$ cat src/rtl/codes_pkg.sv
// Shared types and the 4-to-16 one-hot decode function for the code stream blocks.
package codes_pkg;

    typedef logic [3:0]  code4_t;
    typedef logic [15:0] onehot16_t;

    // One-hot decode of a 4-bit binary code: bit <code> set, all others clear.
    function automatic onehot16_t dec_4to16(input code4_t code);
        onehot16_t word;
        word = 16'h0001 << code;
        return word;
    endfunction

endpackage

$ cat src/rtl/seq_codes_dec_4to16_fifo.sv
// Small val/rdy FIFO of 4-bit codes with an occupancy count.
// A full FIFO refuses input even if the head leaves in the same cycle,
// so enq_rdy depends on the registered count only.
module seq_codes_dec_4to16_fifo
    import codes_pkg::*;
#(
    parameter int DEPTH = 2
) (
    input  logic                         clk,
    input  logic                         reset_n,
    input  logic                         enq_val,
    output logic                         enq_rdy,
    input  code4_t                       enq_data,
    output logic                         deq_val,
    input  logic                         deq_rdy,
    output code4_t                       deq_data,
    output logic [$clog2(DEPTH+1)-1:0]   count
);

    localparam int CNT_W = $clog2(DEPTH + 1);
    localparam int PTR_W = $clog2(DEPTH);

    code4_t             mem_q [DEPTH];
    code4_t             mem_d [DEPTH];
    logic [PTR_W-1:0]   wr_ptr_q;
    logic [PTR_W-1:0]   wr_ptr_d;
    logic [PTR_W-1:0]   rd_ptr_q;
    logic [PTR_W-1:0]   rd_ptr_d;
    logic [CNT_W-1:0]   count_q;
    logic [CNT_W-1:0]   count_d;
    logic               enq_s;
    logic               deq_s;

    assign enq_rdy  = (count_q < CNT_W'(DEPTH));
    assign deq_val  = (count_q != {CNT_W{1'b0}});
    assign deq_data = mem_q[rd_ptr_q];
    assign count    = count_q;

    // Next-state: store at tail on enqueue, advance head on dequeue, track occupancy.
    always_comb begin
        enq_s    = enq_val & enq_rdy;
        deq_s    = deq_val & deq_rdy;
        mem_d    = mem_q;
        wr_ptr_d = wr_ptr_q;
        rd_ptr_d = rd_ptr_q;
        count_d  = count_q;

        if (enq_s) begin
            mem_d[wr_ptr_q] = enq_data;
            wr_ptr_d        = wr_ptr_q + PTR_W'(1);
        end else begin
            wr_ptr_d = wr_ptr_q;
        end

        if (deq_s) begin
            rd_ptr_d = rd_ptr_q + PTR_W'(1);
        end else begin
            rd_ptr_d = rd_ptr_q;
        end

        case ({enq_s, deq_s})
            2'b10:   count_d = count_q + CNT_W'(1);
            2'b01:   count_d = count_q - CNT_W'(1);
            default: count_d = count_q;
        endcase
    end

    // State registers; reset discards every buffered code immediately.
    always_ff @(posedge clk or negedge reset_n) begin
        if (!reset_n) begin
            mem_q    <= '{default: 4'h0};
            wr_ptr_q <= {PTR_W{1'b0}};
            rd_ptr_q <= {PTR_W{1'b0}};
            count_q  <= {CNT_W{1'b0}};
        end else begin
            mem_q    <= mem_d;
            wr_ptr_q <= wr_ptr_d;
            rd_ptr_q <= rd_ptr_d;
            count_q  <= count_d;
        end
    end

endmodule

$ cat src/rtl/seq_codes_dec_4to16.sv
// Flow-controlled 4-to-16 decoder: buffers binary codes, presents the head as a
// one-hot word, and keeps a sticky mask of every word delivered since the last clear.
module seq_codes_dec_4to16
    import codes_pkg::*;
#(
    parameter int DEPTH = 2
) (
    input  logic                         clk,
    input  logic                         reset_n,
    input  logic                         in_val,
    output logic                         in_rdy,
    input  logic [3:0]                   in_,
    output logic                         out_val,
    input  logic                         out_rdy,
    output logic [15:0]                  out,
    input  logic                         clear,
    output logic [15:0]                  seen,
    output logic [$clog2(DEPTH+1)-1:0]   count
);

    code4_t     head_code_s;
    onehot16_t  out_s;
    logic       deq_s;
    onehot16_t  seen_q;
    onehot16_t  seen_d;

    seq_codes_dec_4to16_fifo #(
        .DEPTH    (DEPTH)
    ) u_fifo (
        .clk      (clk),
        .reset_n  (reset_n),
        .enq_val  (in_val),
        .enq_rdy  (in_rdy),
        .enq_data (in_),
        .deq_val  (out_val),
        .deq_rdy  (out_rdy),
        .deq_data (head_code_s),
        .count    (count)
    );

    // Decode the head entry; the output word is forced to zero while the FIFO is empty.
    always_comb begin
        out_s = 16'h0000;
        deq_s = out_val & out_rdy;
        if (out_val) begin
            out_s = dec_4to16(head_code_s);
        end else begin
            out_s = 16'h0000;
        end
    end

    // Sticky mask: clear wipes history, but a word delivered in the clearing cycle still lands.
    always_comb begin
        seen_d = seen_q;
        if (clear) begin
            seen_d = 16'h0000;
        end else begin
            seen_d = seen_q;
        end
        if (deq_s) begin
            seen_d = seen_d | out_s;
        end else begin
            seen_d = seen_d;
        end
    end

    // Seen-mask register.
    always_ff @(posedge clk or negedge reset_n) begin
        if (!reset_n) begin
            seen_q <= 16'h0000;
        end else begin
            seen_q <= seen_d;
        end
    end

    assign out  = out_s;
    assign seen = seen_q;

endmodule

$ cat config.mk
export PLATFORM = ihp-sg13g2
export DESIGN_NAME = seq_codes_dec_4to16
export DESIGN_NICKNAME = d
export VERILOG_FILES = /design/src/rtl/codes_pkg.sv /design/src/rtl/seq_codes_dec_4to16_fifo.sv /design/src/rtl/seq_codes_dec_4to16.sv
export SDC_FILE = /design/constraint.sdc
export NUM_CORES = 1
export LEC_CHECK = 0
export BUFFER_PORTS_ARGS = -buffer_cell sg13g2_buf_2
export CORE_UTILIZATION = 48
export CTS_BUF_LIST = sg13g2_buf_8
export CTS_CLUSTER_DIAMETER = 50
export DETAILED_ROUTE_END_ITERATION = 10
export GPL_TIMING_DRIVEN = 0
export PLACE_DENSITY = 0.79
export SLEW_MARGIN = 0
export SYNTH_ARGS = -nofsm -noshare
export SYNTH_HDL_FRONTEND = slang
export SYNTH_SLANG_ARGS = --single-unit
$ cat constraint.sdc
create_clock -name clk -period 1 [get_ports clk]
set_input_delay 0.15 -clock clk [delete_from_list [all_inputs] [get_ports clk]]
set_output_delay 0.15 -clock clk [all_outputs]
set_load 0.01 [all_outputs]
$ cat ihp-sg13g2_excerpts/config.mk
# From ihp-sg13g2/config.mk (excerpt)
# The design's config.mk overrides what is set with ?=.
export DONT_USE_CELLS += \
sg13g2_lgcp_1 \
sg13g2_sighold \
sg13g2_slgcp_1 \
sg13g2_dfrbp_2
export IO_PLACER_V ?= Metal2
export IO_PLACER_H ?= Metal3
export MIN_ROUTING_LAYER    ?= Metal2
export MAX_ROUTING_LAYER    ?= Metal5
$ cat ihp-sg13g2_excerpts/tech.lef
# From ihp-sg13g2/lef/sg13g2_tech.lef (excerpt)
LAYER Metal1
  TYPE ROUTING ;
  DIRECTION HORIZONTAL ;
  PITCH 0.42 ;
  WIDTH 0.16 ;
END Metal1
LAYER Metal2
  TYPE ROUTING ;
  DIRECTION VERTICAL ;
  PITCH 0.48 ;
  WIDTH 0.20 ;
END Metal2
LAYER Metal3
  TYPE ROUTING ;
  DIRECTION HORIZONTAL ;
  PITCH 0.42 ;
  WIDTH 0.20 ;
END Metal3
LAYER Metal4
  TYPE ROUTING ;
  DIRECTION VERTICAL ;
  PITCH 0.48 ;
  WIDTH 0.20 ;
END Metal4
LAYER Metal5
  TYPE ROUTING ;
  DIRECTION HORIZONTAL ;
  PITCH 0.42 ;
  WIDTH 0.20 ;
END Metal5
# From ihp-sg13g2/lef/sg13g2_stdcell.lef (excerpt)
SITE CoreSite
  CLASS CORE ;
  SIZE 0.48 BY 3.78 ;
END CoreSite
$ cat ihp-sg13g2_excerpts/setRC.tcl
# From ihp-sg13g2/setRC.tcl (excerpt)
# kohm/um and pF/um, for estimates until the routed wires are extracted.
set_layer_rc -layer Metal2 -resistance 2.53519E-03 -capacitance 1.69121E-04
set_layer_rc -layer Metal3 -resistance 1.54329E-03 -capacitance 1.82832E-04
set_layer_rc -layer Metal4 -resistance 6.31424E-04 -capacitance 1.66454E-04
set_layer_rc -layer Metal5 -resistance 6.84051E-04 -capacitance 8.57431E-05
set_wire_rc -signal -resistance 2.07259E-03 -capacitance 1.73072E-04
set_wire_rc -clock -resistance 2.48603E-03 -capacitance 1.44812E-04
$ cat ihp-sg13g2_excerpts/cells.lib
/* An excerpt, not the whole library; the values are those that the flow read. Cells: for some kinds
   of gate, the type with the most instances after synthesis of run 1. Some cells of the worst setup
   path after synthesis of run 1 are included. Delay tables are given for some arcs of that path,
   cut to the rows and columns near its slews and loads. Where several tables fit an arc's edges,
   the slowest sets its delay; tables that set no delay on this path are left out. The other tables
   are samples, cut to their first index points. Other cells, attributes and tables are omitted. */
/* ihp-sg13g2/lib/sg13g2_stdcell_typ_1p20V_25C.lib */
library (sg13g2_stdcell_typ_1p20V_25C) {
  delay_model : table_lookup;
  capacitive_load_unit (1,pf);
  leakage_power_unit : "1pW";
  time_unit : "1ns";
  voltage_unit : "1V";
  nom_temperature : 25;
  nom_voltage : 1.2;
  operating_conditions (sg13g2_stdcell_typ_1p20V_25C) {
    process : 1;
    temperature : 25;
    voltage : 1.2;
  }
  lu_table_template (TIMING_DELAY_7x7ds1) {
    variable_1 : input_net_transition;
    variable_2 : total_output_net_capacitance;
  }
  power_lut_template (passive_POWER_7x1ds1) {
    variable_1 : input_transition_time;
  }
  cell (sg13g2_a22oi_1) {
    area : 10.8486;
    pin (Y) {
      direction : "output";
      function : "!((A1*A2)+(B1*B2))";
      timing () {
        related_pin : "A2";
        timing_sense : negative_unate;
        timing_type : combinational;
        when : "(A1 * B1)";
        cell_fall (TIMING_DELAY_7x7ds1) {
          index_1 ("0.0186, 0.0966, 0.174");
          index_2 ("0.001, 0.0234, 0.039");
          values ( \
            "0.0483823, 0.143352, 0.207556", \
            "0.0785711, 0.180684, 0.24529", \
            "0.0991092, 0.213344, 0.280313" \
          );
        }
      }
    }
    pin (A1) {
      direction : "input";
      capacitance : 0.00310361;
      rise_capacitance : 0.00308057;
      fall_capacitance : 0.00312665;
    }
    pin (A2) {
      direction : "input";
      capacitance : 0.00309569;
      rise_capacitance : 0.00314706;
      fall_capacitance : 0.00304433;
    }
    pin (B1) {
      direction : "input";
      capacitance : 0.00303787;
      rise_capacitance : 0.00317505;
      fall_capacitance : 0.0029007;
    }
    pin (B2) {
      direction : "input";
      capacitance : 0.00301539;
      rise_capacitance : 0.00307879;
      fall_capacitance : 0.002952;
    }
  }
  cell (sg13g2_buf_16) {
    area : 45.36;
    pin (X) {
      direction : "output";
      function : "A";
      timing () {
        related_pin : "A";
        timing_sense : positive_unate;
        timing_type : combinational;
        cell_rise (TIMING_DELAY_7x7ds1) {
          index_1 ("0.0186, 0.0966");
          index_2 ("0.001, 0.3744");
          values ( \
            "0.0559696, 0.129942", \
            "0.09361, 0.168776" \
          );
        }
      }
    }
    pin (A) {
      direction : "input";
      capacitance : 0.0170499;
      rise_capacitance : 0.0173358;
      fall_capacitance : 0.016764;
    }
  }
  cell (sg13g2_dfrbpq_1) {
    area : 48.9888;
    cell_leakage_power : 510.516;
    pin (Q) {
      direction : "output";
      function : "IQ";
      timing () {
        related_pin : "CLK";
        timing_sense : non_unate;
        timing_type : rising_edge;
        cell_rise (TIMING_DELAY_7x7ds1) {
          index_1 ("0.0186, 0.0966, 0.174");
          index_2 ("0.001, 0.0234");
          values ( \
            "0.156312, 0.221556", \
            "0.193883, 0.259702", \
            "0.219552, 0.28525" \
          );
        }
      }
    }
    pin (CLK) {
      direction : "input";
      capacitance : 0.00276968;
      rise_capacitance : 0.00296935;
      fall_capacitance : 0.00253673;
      internal_power () {
        rise_power (passive_POWER_7x1ds1) {
          index_1 ("0.0186, 0.0966");
          values ( \
            "0.0110468, 0.0106605" \
          );
        }
      }
    }
    pin (D) {
      direction : "input";
      capacitance : 0.00141962;
      rise_capacitance : 0.00140953;
      fall_capacitance : 0.00142972;
    }
    pin (RESET_B) {
      direction : "input";
      capacitance : 0.00508666;
      rise_capacitance : 0.00509659;
      fall_capacitance : 0.00507838;
    }
    ff (IQ,IQN) {
      clear : "RESET_B'";
      clocked_on : "CLK";
      next_state : "D";
    }
  }
  cell (sg13g2_nand2b_2) {
    area : 14.5152;
    pin (Y) {
      direction : "output";
      function : "!(!A_N*B)";
      timing () {
        related_pin : "A_N";
        timing_sense : positive_unate;
        timing_type : combinational;
        cell_fall (TIMING_DELAY_7x7ds1) {
          index_1 ("0.0966, 0.174, 0.3294");
          index_2 ("0.001, 0.0468, 0.078");
          values ( \
            "0.122387, 0.226631, 0.293458", \
            "0.148539, 0.254066, 0.320917", \
            "0.18721, 0.295218, 0.362141" \
          );
        }
      }
    }
    pin (A_N) {
      direction : "input";
      capacitance : 0.00219968;
      rise_capacitance : 0.00223209;
      fall_capacitance : 0.00216728;
    }
    pin (B) {
      direction : "input";
      capacitance : 0.00561566;
      rise_capacitance : 0.00570838;
      fall_capacitance : 0.00552294;
    }
  }
  cell (sg13g2_nor2_1) {
    area : 7.2576;
    cell_leakage_power : 82.9235;
    pin (Y) {
      direction : "output";
      function : "!(A+B)";
      timing () {
        related_pin : "B";
        timing_sense : negative_unate;
        timing_type : combinational;
        cell_rise (TIMING_DELAY_7x7ds1) {
          index_1 ("0.0186, 0.0966");
          index_2 ("0.001, 0.0234");
          values ( \
            "0.0354437, 0.167884", \
            "0.0583183, 0.203188" \
          );
        }
      }
    }
    pin (A) {
      direction : "input";
      capacitance : 0.00304068;
      rise_capacitance : 0.00301218;
      fall_capacitance : 0.00306918;
    }
    pin (B) {
      direction : "input";
      capacitance : 0.00291906;
      rise_capacitance : 0.00299277;
      fall_capacitance : 0.00284534;
    }
  }
  cell (sg13g2_o21ai_1) {
    area : 9.072;
    cell_leakage_power : 126.64;
    pin (Y) {
      direction : "output";
      function : "!((A1+A2)*B1)";
    }
    pin (A1) {
      direction : "input";
      capacitance : 0.00337155;
      rise_capacitance : 0.00346418;
      fall_capacitance : 0.00327892;
    }
    pin (A2) {
      direction : "input";
      capacitance : 0.0033406;
      rise_capacitance : 0.00352754;
      fall_capacitance : 0.00315366;
    }
    pin (B1) {
      direction : "input";
      capacitance : 0.00320963;
      rise_capacitance : 0.00329962;
      fall_capacitance : 0.00311964;
    }
  }
}
### Use of the excerpt's cells after synthesis of run 1

Cells by type
* dfrbpq_1: count 28, area 1371.7 µm²
* o21ai_1: count 20, area 181.4 µm²
* nor2_1: count 17, area 123.4 µm²
* a22oi_1: count 4, area 43.4 µm²
* buf_16: count 1, area 45.4 µm²
* nand2b_2: count 1, area 14.5 µm²
* other types (18): count 63, area 644.1 µm²
* all cells: count 134, area 2423.9 µm²

### Slew, load and delay along the worst setup path after synthesis of run 1

No wires, ideal clock.

* path kind: reg-to-output
* clock arrival at the launching flip-flop: 0.0000 ns

Arc by arc
* dfrbpq_1: arc CLK to Q, transitions rise to rise, input slew 0.0000 ns, output load 0.0173 pF, arc delay 0.1948 ns, output arrival 0.1948 ns
* buf_16: arc A to X, transitions rise to rise, input slew 0.0798 ns, output load 0.0332 pF, arc delay 0.0920 ns, output arrival 0.2868 ns
* nor2b_1: arc B_N to Y, transitions rise to rise, input slew 0.0250 ns, output load 0.0063 pF, arc delay 0.1057 ns, output arrival 0.3925 ns
* a22oi_1: arc A2 to Y, transitions rise to fall, input slew 0.0730 ns, output load 0.0149 pF, arc delay 0.1313 ns, output arrival 0.5238 ns
* nand2b_2: arc A_N to Y, transitions fall to fall, input slew 0.1135 ns, output load 0.0122 pF, arc delay 0.1538 ns, output arrival 0.6776 ns
* nor2_1: arc B to Y, transitions fall to rise, input slew 0.0548 ns, output load 0.0100 pF, arc delay 0.1016 ns, output arrival 0.7792 ns

* data arrival time: 0.7792 ns
* data required time: 0.8500 ns
* slack: 0.0708 ns

==> reports/qor.yml, run 1 <==
run_status:
  status: "complete, but fails checks"
  violations: "negative setup slack"
cts:
  h-tree-depth: 2
  clock_latency_ns: 0.14
  numCtsBuffers: 5
  hold_buffers: 0
  clk_pin_slew_ns: 0.03
  clock_sinks: 28
  clk_path_buf_depth: 2
  clock-root-buffer: "buf_8"
  cts_tree: "done"
global_routing:
  overflow: 0
  grt_first_pass_wirelength_um: 7912
  grt_usage_pct: 6.467
  grt_max_degree: 9
  grt_pass1_vias: 1153
  antenna_found_initial: 0
worst_setup_path:
  critPathKind: "register to output pin"
  worstPathRequired_ns: 0.85
  r2r_end: "seen[0]"
  reg2reg_slack_ns: -0.12
  reg2regPathDepth: 8
  setup.worst_path.end: "out[1]"
  cp-start-kind: "register"
  crit_start: "u_fifo.rd_ptr_q"
  cp_data_arrival_time_ns: 1.00
  cp-end-kind: "output pin"
  worstReg2RegStart: "u_fifo.rd_ptr_q"
  cp_max_fo: 7
final_layout:
  layout_commonest_cell: "buf_2"
  n_antenna_cell: 0
  fill_cells: 242
  synthToLayoutAreaGrowth_pct: 30.61
  fin_nets: 213
  layout.cells.non_filler: 202
  drive_above_1_share_pct: 43.07
  utilization_pct: 65.95
  most-common-layout-cells: "buf_2, dfrbpq_1, o21ai_1"
timing:
  finalHoldViolCount: 0
  worst_slew_pin_slew_ns: 0.2230
  finalCritPeriodShare_pct: 115.2
  slew_viol_final: 0
  period_minus_slack_ns: 1.152
  drv_fanout: 0
  setup_ws_ns: -0.1522
  relSlewSlack_pct: 91.11
  setup_viol: 30
  fin_skew_ns: 0.002541
  clock.fmax_mhz: 867.9
  grt_setup_unrepaired: "yes"
placed_design:
  dpl.cell_count: 186
  port-buffer-count: 44
  hpwl_um: 3851
  routabilityCongestion: 0.5078
drt:
  drt_first_pass_iters: 4
  wl_um: 5183
  drc: 0
  route.metal4.wl_um: 133
  wl_metal3_um: 2302
  vias: 1176
  wl_per_cell_um: 25.66
  metal2_length_um: 2746
  vias_per_cell: 5.822
  drt_iter0_drc: 77
  ant_nets: 0
floorplan:
  start_util_pct: 50.49
  dieArea_um2: 11250
  tap_cells: 0
  die_y_um: 106.1
  die-width_um: 106.1
  rows: 18
  core_um2: 4801
  io_pins: 45
synthesis:
  yosysSeqAreaShare_pct: 56.59
  ys_types: 24
  ys_seq_elements: 28
  syn_nets: 143
  syn-instance-count: 134
  mappedNetlistArea_um2: 2424
  yosysTopAreaCellShare_pct: 56.59
  yosysTopAreaCell: "dfrbpq_1"
  syn_avg_cell_area_um2: 18.09
  synth_area_leaders: "dfrbpq_1, o21ai_1, mux2_1"
  ys_warn_count: 1
hold_path:
  hold_path.class: "primary input to register"
  min_from: "in_[2]"
power_and_ir_drop:
  clkPwrFrac_pct: 12.8
  seqPwrFrac_pct: 47.6
  power.internal_mw: 3.326
  power_density_nw_per_um2: 1509
  ir_worst_vdd_mv: 14.61
  p_sw_share_pct: 30.36
  combinationalPowerShare_pct: 39.6
  p_sw_mw: 1.450
  p_leak_nw: 123.7
job:
  maxCapViolCount: 0
[synthesized netlist by cell type (all sizes together)]
library cell / count
a21oi: 3
inv: 4
xor2: 1
nand2b: 17
nand2: 9
o21ai: 20
dfrbpq: 28
and2: 2
mux2: 8
nor3: 1
nor2b: 7
or2: 1
nand3: 4
xnor2: 1
buf: 6
a21o: 1
a22oi: 4
nor2: 17
[state kept, by name, summed over array words and instances (netlist names)]
signal,cells
seen,16
u_fifo.count,2
u_fifo.mem_q,8
u_fifo.rd_ptr_q,1
u_fifo.wr_ptr_q,1
[how the worst min path moves through the flow]
stage,end,slack [ns],depth (start not counted)
6_report,u_fifo.mem_q[6],0.18,3
3_3_place_gp,seen[9],0.28,2
3_5_place_dp,seen[15],0.28,2
2_1_floorplan,seen[0],0.25,0
4_1_cts,u_fifo.mem_q[6],0.17,3
5_1_grt,u_fifo.mem_q[6],0.19,3
[logic make-up (layout without fill, tap and decap cells)]
logic type / Yosys count / in the layout / synth area share (%)
buffers and inverters: 10 / 78 / 4.491
and+or+nand+nor: 58 / 58 / 20.51
xor gates and xnor gates: 2 / 2 / 1.198
muxes: 8 / 8 / 5.988
DFF: 28 / 28 / 56.59
AOI/OAI and AO/OA: 28 / 28 / 11.22
[per-layer routing]
metal,part of all wire [%],global-route usage (%),vias up
Metal5,0,0,-
Metal3,44,10.02,26
Metal4,2.6,0,0
Metal2,53,16.66,546
Metal1,-,-,604
[power groups by stage]
stage / clock [mW] / sequential (mW) / combinational (mW)
after global routing: 0.671 / 2.32 / 2.06
after CTS: 0.625 / 2.27 / 1.75
after global placement: 0 / 2.26 / 1.52
after detailed placement: 0 / 2.28 / 1.58
after floorplan: 0 / 2.28 / 0.987
final: 0.614 / 2.27 / 1.89
[critical path, cell delays in order (launching register included)]
cell      delay [ns]
dfrbpq_2        0.19
buf_8           0.08
mux2_1          0.17
nor2b_2         0.11
nand2_2         0.14
nor2_2          0.09
buf_2           0.09
[per-stage QoR]
step | TNS (ns) | hold slack, ns | setup slack [ns] | power (mW) | cell area (um^2)
finish | -2.969 | 0.1772 | -0.1522 | 4.777 | 3166
global route | -4.814 | 0.1888 | -0.2162 | 5.045 | 3166
CTS | -1.826 | 0.1731 | -0.1300 | 4.641 | 3103
detailed placement | -6.455 | 0.2810 | -0.3373 | 3.862 | 2881
global placement | -0.1717 | 0.2773 | -0.08596 | 3.783 | 2823
floorplan | 0 | 0.2456 | 0.07080 | 3.271 | 2424
[final cells by class]
class                           count  area (um^2)  share of cell area [%]
Timing Repair Buffer               64        578.8                   18.28
Sequential cell                    28         1375                   43.44
Buffer                              5        52.62                   1.662
Clock buffer                        5        117.9                   3.725
Inverter                            4        21.77                  0.6877
Multi-Input combinational cell     96         1020                   32.21
[what timing repair did]
item                                    4_1_cts  5_1_grt
pin swaps                                    13        8
hold endpoints to repair                      0        0
resized for setup                            20       10
setup buffers                                 8        4
gates cloned                                  0        0
endpoints found under the setup margin       32       30
(Power assumes the default switching activity.)
==> run 2: changes to the inputs <==
--- a/config.mk
+++ b/config.mk
@@ -6,12 +6,13 @@
 export NUM_CORES = 1
 export LEC_CHECK = 0
 export BUFFER_PORTS_ARGS = -buffer_cell sg13g2_buf_2
-export CORE_UTILIZATION = 48
+export CORE_UTILIZATION = 53
 export CTS_BUF_LIST = sg13g2_buf_8
 export CTS_CLUSTER_DIAMETER = 50
+export CTS_CLUSTER_SIZE = 8
 export DETAILED_ROUTE_END_ITERATION = 10
 export GPL_TIMING_DRIVEN = 0
-export PLACE_DENSITY = 0.79
+export PLACE_DENSITY = 0.83
 export SLEW_MARGIN = 0
 export SYNTH_ARGS = -nofsm -noshare
 export SYNTH_HDL_FRONTEND = slang
==> constraint.sdc (replaced) <==
create_clock -name clk -period 1.2 [get_ports clk]
set_input_delay 0.18 -clock clk [delete_from_list [all_inputs] [get_ports clk]]
set_output_delay 0.18 -clock clk [all_outputs]
set_load 0.01 [all_outputs]
==> reports/qor.yml, run 2 (synthesis gave the netlist of run 1 again) <==
power_and_ir_drop:
  power.total_mw: 3.933
  p_leak_nw: 93.77
  ir_worst_vdd_mv: 5.462
  p_sw_mw: 1.178
  power_density_nw_per_um2: 1242
  p_sw_share_pct: 29.94
  seqPwrFrac_pct: 48.2
  clkPwrFrac_pct: 13.1
  combinationalPowerShare_pct: 38.7
  power.internal_mw: 2.756
drt:
  vias_per_cell: 5.600
  route.metal4.wl_um: 156
  vias: 1148
  wl_metal3_um: 2061
  drc: 0
  wl_per_cell_um: 24.74
  ant_nets: 0
  drt_first_pass_iters: 4
  metal2_length_um: 2854
  drt_iter0_drc: 71
  wl_um: 5072
worst_setup_path:
  cp-start-kind: "register"
  critPathKind: "register to output pin"
  cp_max_fo: 7
  reg2reg_slack_ns: 0.10
  cp-end-kind: "output pin"
  cp_data_arrival_time_ns: 1.00
  worstPathRequired_ns: 1.02
global_routing:
  use_metal3_pct: 10.40
  overflow: 0
  use_metal4_pct: 0.04640
  grt_usage_pct: 7.101
  grt_busiest_layer: "Metal2"
  antenna_found_initial: 0
  grt.metal2_usage_pct: 19.16
  grt_max_degree: 9
  grt_pass1_vias: 1178
  grt_first_pass_wirelength_um: 8035
final_layout:
  seqCellArea_um2: 1375
  fin_area_um2: 3166
  fin_nets: 216
  utilization_pct: 73.32
  multiInputGateArea_um2: 1009
  fill_cells: 201
  layout_commonest_cell: "buf_2"
  layout.cells.non_filler: 205
  synthToLayoutAreaGrowth_pct: 30.61
  most-common-layout-cells: "buf_2, dfrbpq_1, buf_1"
  n_antenna_cell: 0
  largest_reg_flops: 16
  drive_above_1_share_pct: 39.51
cts:
  clock_sinks: 28
  clock-root-buffer: "buf_8"
  clk_pin_slew_ns: 0.03
  hold_buffers: 0
  clk_path_buf_depth: 2
  h-tree-depth: 2
  clock_latency_ns: 0.14
  cts_tree: "done"
  numCtsBuffers: 5
timing:
  finalHoldViolCount: 0
  finalCritPeriodShare_pct: 98.02
  whs_ns: 0.2004
  drv_fanout: 0
  fin_skew_ns: 0.001940
  setup_viol: 0
  worst_slew_pin_slew_ns: 0.2263
  relSlewSlack_pct: 90.97
  period_minus_slack_ns: 1.176
  slew_viol_final: 0
  grt_setup_unrepaired: "yes"
  clock.fmax_mhz: 850.2
hold_path:
  hold_path.class: "primary input to register"
floorplan:
  dieArea_um2: 10530
  start_util_pct: 56.13
  die-width_um: 102.6
  rows: 17
  tap_cells: 0
  die_y_um: 102.6
  core_um2: 4318
  io_pins: 45
placed_design:
  hpwl_um: 3854
  placed_cell_area_um2: 2881
  routabilityCongestion: 0.5127
  port-buffer-count: 44
  dpl.cell_count: 186
run_status:
  status: "finished, final reports clean"
job:
  maxCapViolCount: 0
[run 2: changes by cell type in the layout (fill, tap and decap cells not counted), sizes merged]
cell / delta
buf: +3
[run 2: through the flow]
stage	setup slack, ns	setup TNS [ns]
6_report	0.02381	0
5_1_grt	-0.06834	-0.3731
4_1_cts	0.007339	0
3_5_place_dp	-0.1365	-1.341
3_3_place_gp	0.1026	0
2_1_floorplan	0.2408	0
[run 2: path summary, 6_finish.rpt]
| path | to | cells past startpoint | from |
|---|---|---|---|
| setup / recovery | out[6] | 6 | u_fifo.rd_ptr_q |
| setup reg to reg | seen[9] | 6 | u_fifo.rd_ptr_q |
| max in group asynchronous | seen[5] | 4 | reset_n |
| min in group asynchronous | seen[7] | 2 | reset_n |
| hold reg to reg | seen[3] | 2 | seen[3] |
| hold / removal | u_fifo.mem_q[6] | 3 | in_[2] |
[run 2: power groups by stage]
| stage | Combinational (mW) | Clock [mW] | Sequential (mW) |
|---|---|---|---|
| 2_1_floorplan | 0.822 | 0 | 1.90 |
| 3_3_place_gp | 1.27 | 0 | 1.89 |
| 3_5_place_dp | 1.32 | 0 | 1.90 |
| 4_1_cts | 1.38 | 0.526 | 1.90 |
| 5_1_grt | 1.66 | 0.571 | 1.93 |
| 6_report | 1.52 | 0.516 | 1.90 |
[run 2: routing by layer]
metal	share of wire, %	vias to the layer above
Metal5	0	-
Metal4	3.1	0
Metal3	41	26
Metal2	56	511
Metal1	-	611
[run 2: timing repair]
action,4_1_cts,5_1_grt
pin swaps,3,10
setup endpoints to repair,30,26
cloned,0,0
resized for setup,12,13
setup buffers,6,10
[run 2: critical path: stages, from the launching register on]
cell and delay, ns:
dfrbpq_2 0.19, buf_8 0.08, mux2_1 0.18, nor2b_2 0.10, nand2_2 0.13, nor2_2 0.08, buf_2 0.10
[run 2: final cells by class]
type | count | area share [%]
Clock buffer | 5 | 3.725
Sequential cell | 28 | 43.44
Multi-Input combinational cell | 96 | 31.86
Timing Repair Buffer | 67 | 18.62
Inverter | 4 | 0.6877
Buffer | 5 | 1.662
==> run 3: changes to the inputs <==
--- a/config.mk
+++ b/config.mk
@@ -12,7 +12,7 @@
 export CTS_CLUSTER_SIZE = 8
 export DETAILED_ROUTE_END_ITERATION = 10
 export GPL_TIMING_DRIVEN = 0
-export PLACE_DENSITY = 0.83
+export PLACE_DENSITY_LB_ADDON = 0.25
 export SLEW_MARGIN = 0
 export SYNTH_ARGS = -nofsm -noshare
 export SYNTH_HDL_FRONTEND = slang
==> reports/qor.yml, run 3 (synthesis gave the netlist of run 1 again) <==
final_layout:
  synthToLayoutAreaGrowth_pct: 26.65
  n_antenna_cell: 0
  utilization_pct: 71.09
  largest_reg_flops: 16
  drive_above_1_share_pct: 36.55
  most-common-layout-cells: "buf_2, dfrbpq_1, o21ai_1"
  fin_nets: 208
  layout_commonest_cell: "buf_2"
drt:
  vias: 1110
  wl_um: 4993
  wl_per_cell_um: 25.35
  drc: 0
  ant_nets: 0
  drt_first_pass_iters: 4
  drt_iter0_drc: 66
  vias_per_cell: 5.635
timing:
  worst_slew_pin_slew_ns: 0.2252
  drv_fanout: 0
  grt_setup_unrepaired: "yes"
  period_minus_slack_ns: 1.184
  slew_viol_final: 0
  relSlewSlack_pct: 91.02
  finalCritPeriodShare_pct: 98.63
  fin_skew_ns: 0.001356
  clock.fmax_mhz: 844.9
  finalHoldViolCount: 0
  setup_ws_ns: 0.01646
  setup_viol: 0
global_routing:
  grt_usage_pct: 6.952
  grt_first_pass_wirelength_um: 7725
  grt_pass1_vias: 1170
  antenna_found_initial: 0
  overflow: 0
  grt_max_degree: 9
power_and_ir_drop:
  power_density_nw_per_um2: 1251
  ir_worst_vdd_mv: 13.41
  p_leak_nw: 100.4
  p_sw_mw: 1.129
  combinationalPowerShare_pct: 37.3
  p_sw_share_pct: 29.40
  clkPwrFrac_pct: 13.3
  power.internal_mw: 2.711
  seqPwrFrac_pct: 49.4
  power.total_mw: 3.840
cts:
  h-tree-depth: 2
  clk_path_buf_depth: 2
  clock-root-buffer: "buf_8"
  clock_sinks: 28
  cts_tree: "done"
  numCtsBuffers: 5
  hold_buffers: 0
  clk_pin_slew_ns: 0.03
  clock_latency_ns: 0.14
placed_design:
  routabilityCongestion: 0.5280
  port-buffer-count: 44
  post-place-ws_ns: -0.1559
  hpwl_um: 3906
floorplan:
  dieArea_um2: 10530
  rows: 17
  die_y_um: 102.6
  io_pins: 45
  core_um2: 4318
  tap_cells: 0
  die-width_um: 102.6
  start_util_pct: 56.13
worst_setup_path:
  worstPathRequired_ns: 1.02
  cp_max_fo: 8
  cp_data_arrival_time_ns: 1.00
  critical_path.top_delay_family: "simple AND/OR/NAND/NOR gates"
  critical_path_buf_inv_count: 2
  slowest_stage: "dfrbpq_2"
  cp-end-kind: "output pin"
  max_stage_delay_ns: 0.20
  crit_chain: "buf_8 -> mux2_1 -> nor2b_2 -> nand2_2 -> nor2_2 -> buf_2"
  cp-start-kind: "register"
  critPathKind: "register to output pin"
job:
  maxCapViolCount: 0
hold_path:
  hold_path.class: "primary input to register"
run_status:
  status: "finished, final reports clean"
[run 3: changes by cell type in the layout (fill, tap and decap cells not counted)]
cell / previous run / this run
buf_1: 23 / 14
buf_2: 45 / 47
buf_4: 3 / 2
dfrbpq_1: 26 / 27
dfrbpq_2: 2 / 1
nand2_1: 5 / 7
nand2_2: 4 / 2
nor2_1: 4 / 11
nor2_2: 13 / 6
[run 3: tightest hold or removal path, stage by stage]
cell,delay (ns)
buf_2,0.06
nand2_1,0.03
o21ai_1,0.04
[run 3: what timing repair did]
| item | CTS | global route |
|---|---|---|
| endpoints found under the setup margin | 27 | 17 |
| resized for setup | 12 | 3 |
| pin swaps | 2 | 3 |
| gates cloned | 0 | 0 |
| setup buffers | 4 | 4 |
[run 3: path summary, 6_finish.rpt]
| check | from | end | slack (ns) | depth (start not counted) |
|---|---|---|---|---|
| hold / removal | in_[2] | u_fifo.mem_q[6] | 0.20 | 3 |
| setup / recovery | u_fifo.rd_ptr_q | out[0] | 0.02 | 6 |
| min in group asynchronous | reset_n | u_fifo.mem_q[0] | 0.42 | 2 |
| hold reg to reg | seen[2] | seen[2] | 0.29 | 2 |
| setup reg to reg | u_fifo.rd_ptr_q | seen[6] | 0.03 | 9 |
| max in group asynchronous | reset_n | seen[6] | 0.47 | 3 |
[run 3: area by class of cell]
class,instances,area [um^2]
Timing Repair Buffer,59,533.4
Sequential cell,28,1374
Buffer,5,47.17
Fill cell,200,1248
Multi-Input combinational cell,96,976.1
Clock buffer,5,117.9
Inverter,4,21.77
[run 3: layer usage]
layer,up-vias,wire [um],global-route usage [%]
Metal3,14,2071,9.686
Metal1,599,-,-
Metal2,497,2865,19.49
Metal5,-,0,0
Metal4,0,55,0
[run 3: power groups by stage]
| stage | Combinational, mW | Clock [mW] | Sequential (mW) |
|---|---|---|---|
| 3_3_place_gp | 1.27 | 0 | 1.89 |
| 6_report | 1.43 | 0.511 | 1.90 |
| 4_1_cts | 1.37 | 0.526 | 1.90 |
| 3_5_place_dp | 1.32 | 0 | 1.91 |
| 2_1_floorplan | 0.822 | 0 | 1.90 |
| 5_1_grt | 1.56 | 0.560 | 1.93 |
[run 3: per-stage QoR]
step	setup TNS (ns)	hold slack, ns	std cells	area [um^2]
3_5_place_dp	-0.8667	0.2811	185	2874
4_1_cts	0	0.1938	193	3021
2_1_floorplan	0	0.2754	134	2424
3_3_place_gp	0	0.2776	178	2823
6_report	0	0.2009	197	3070
5_1_grt	-0.5328	0.2040	197	3070
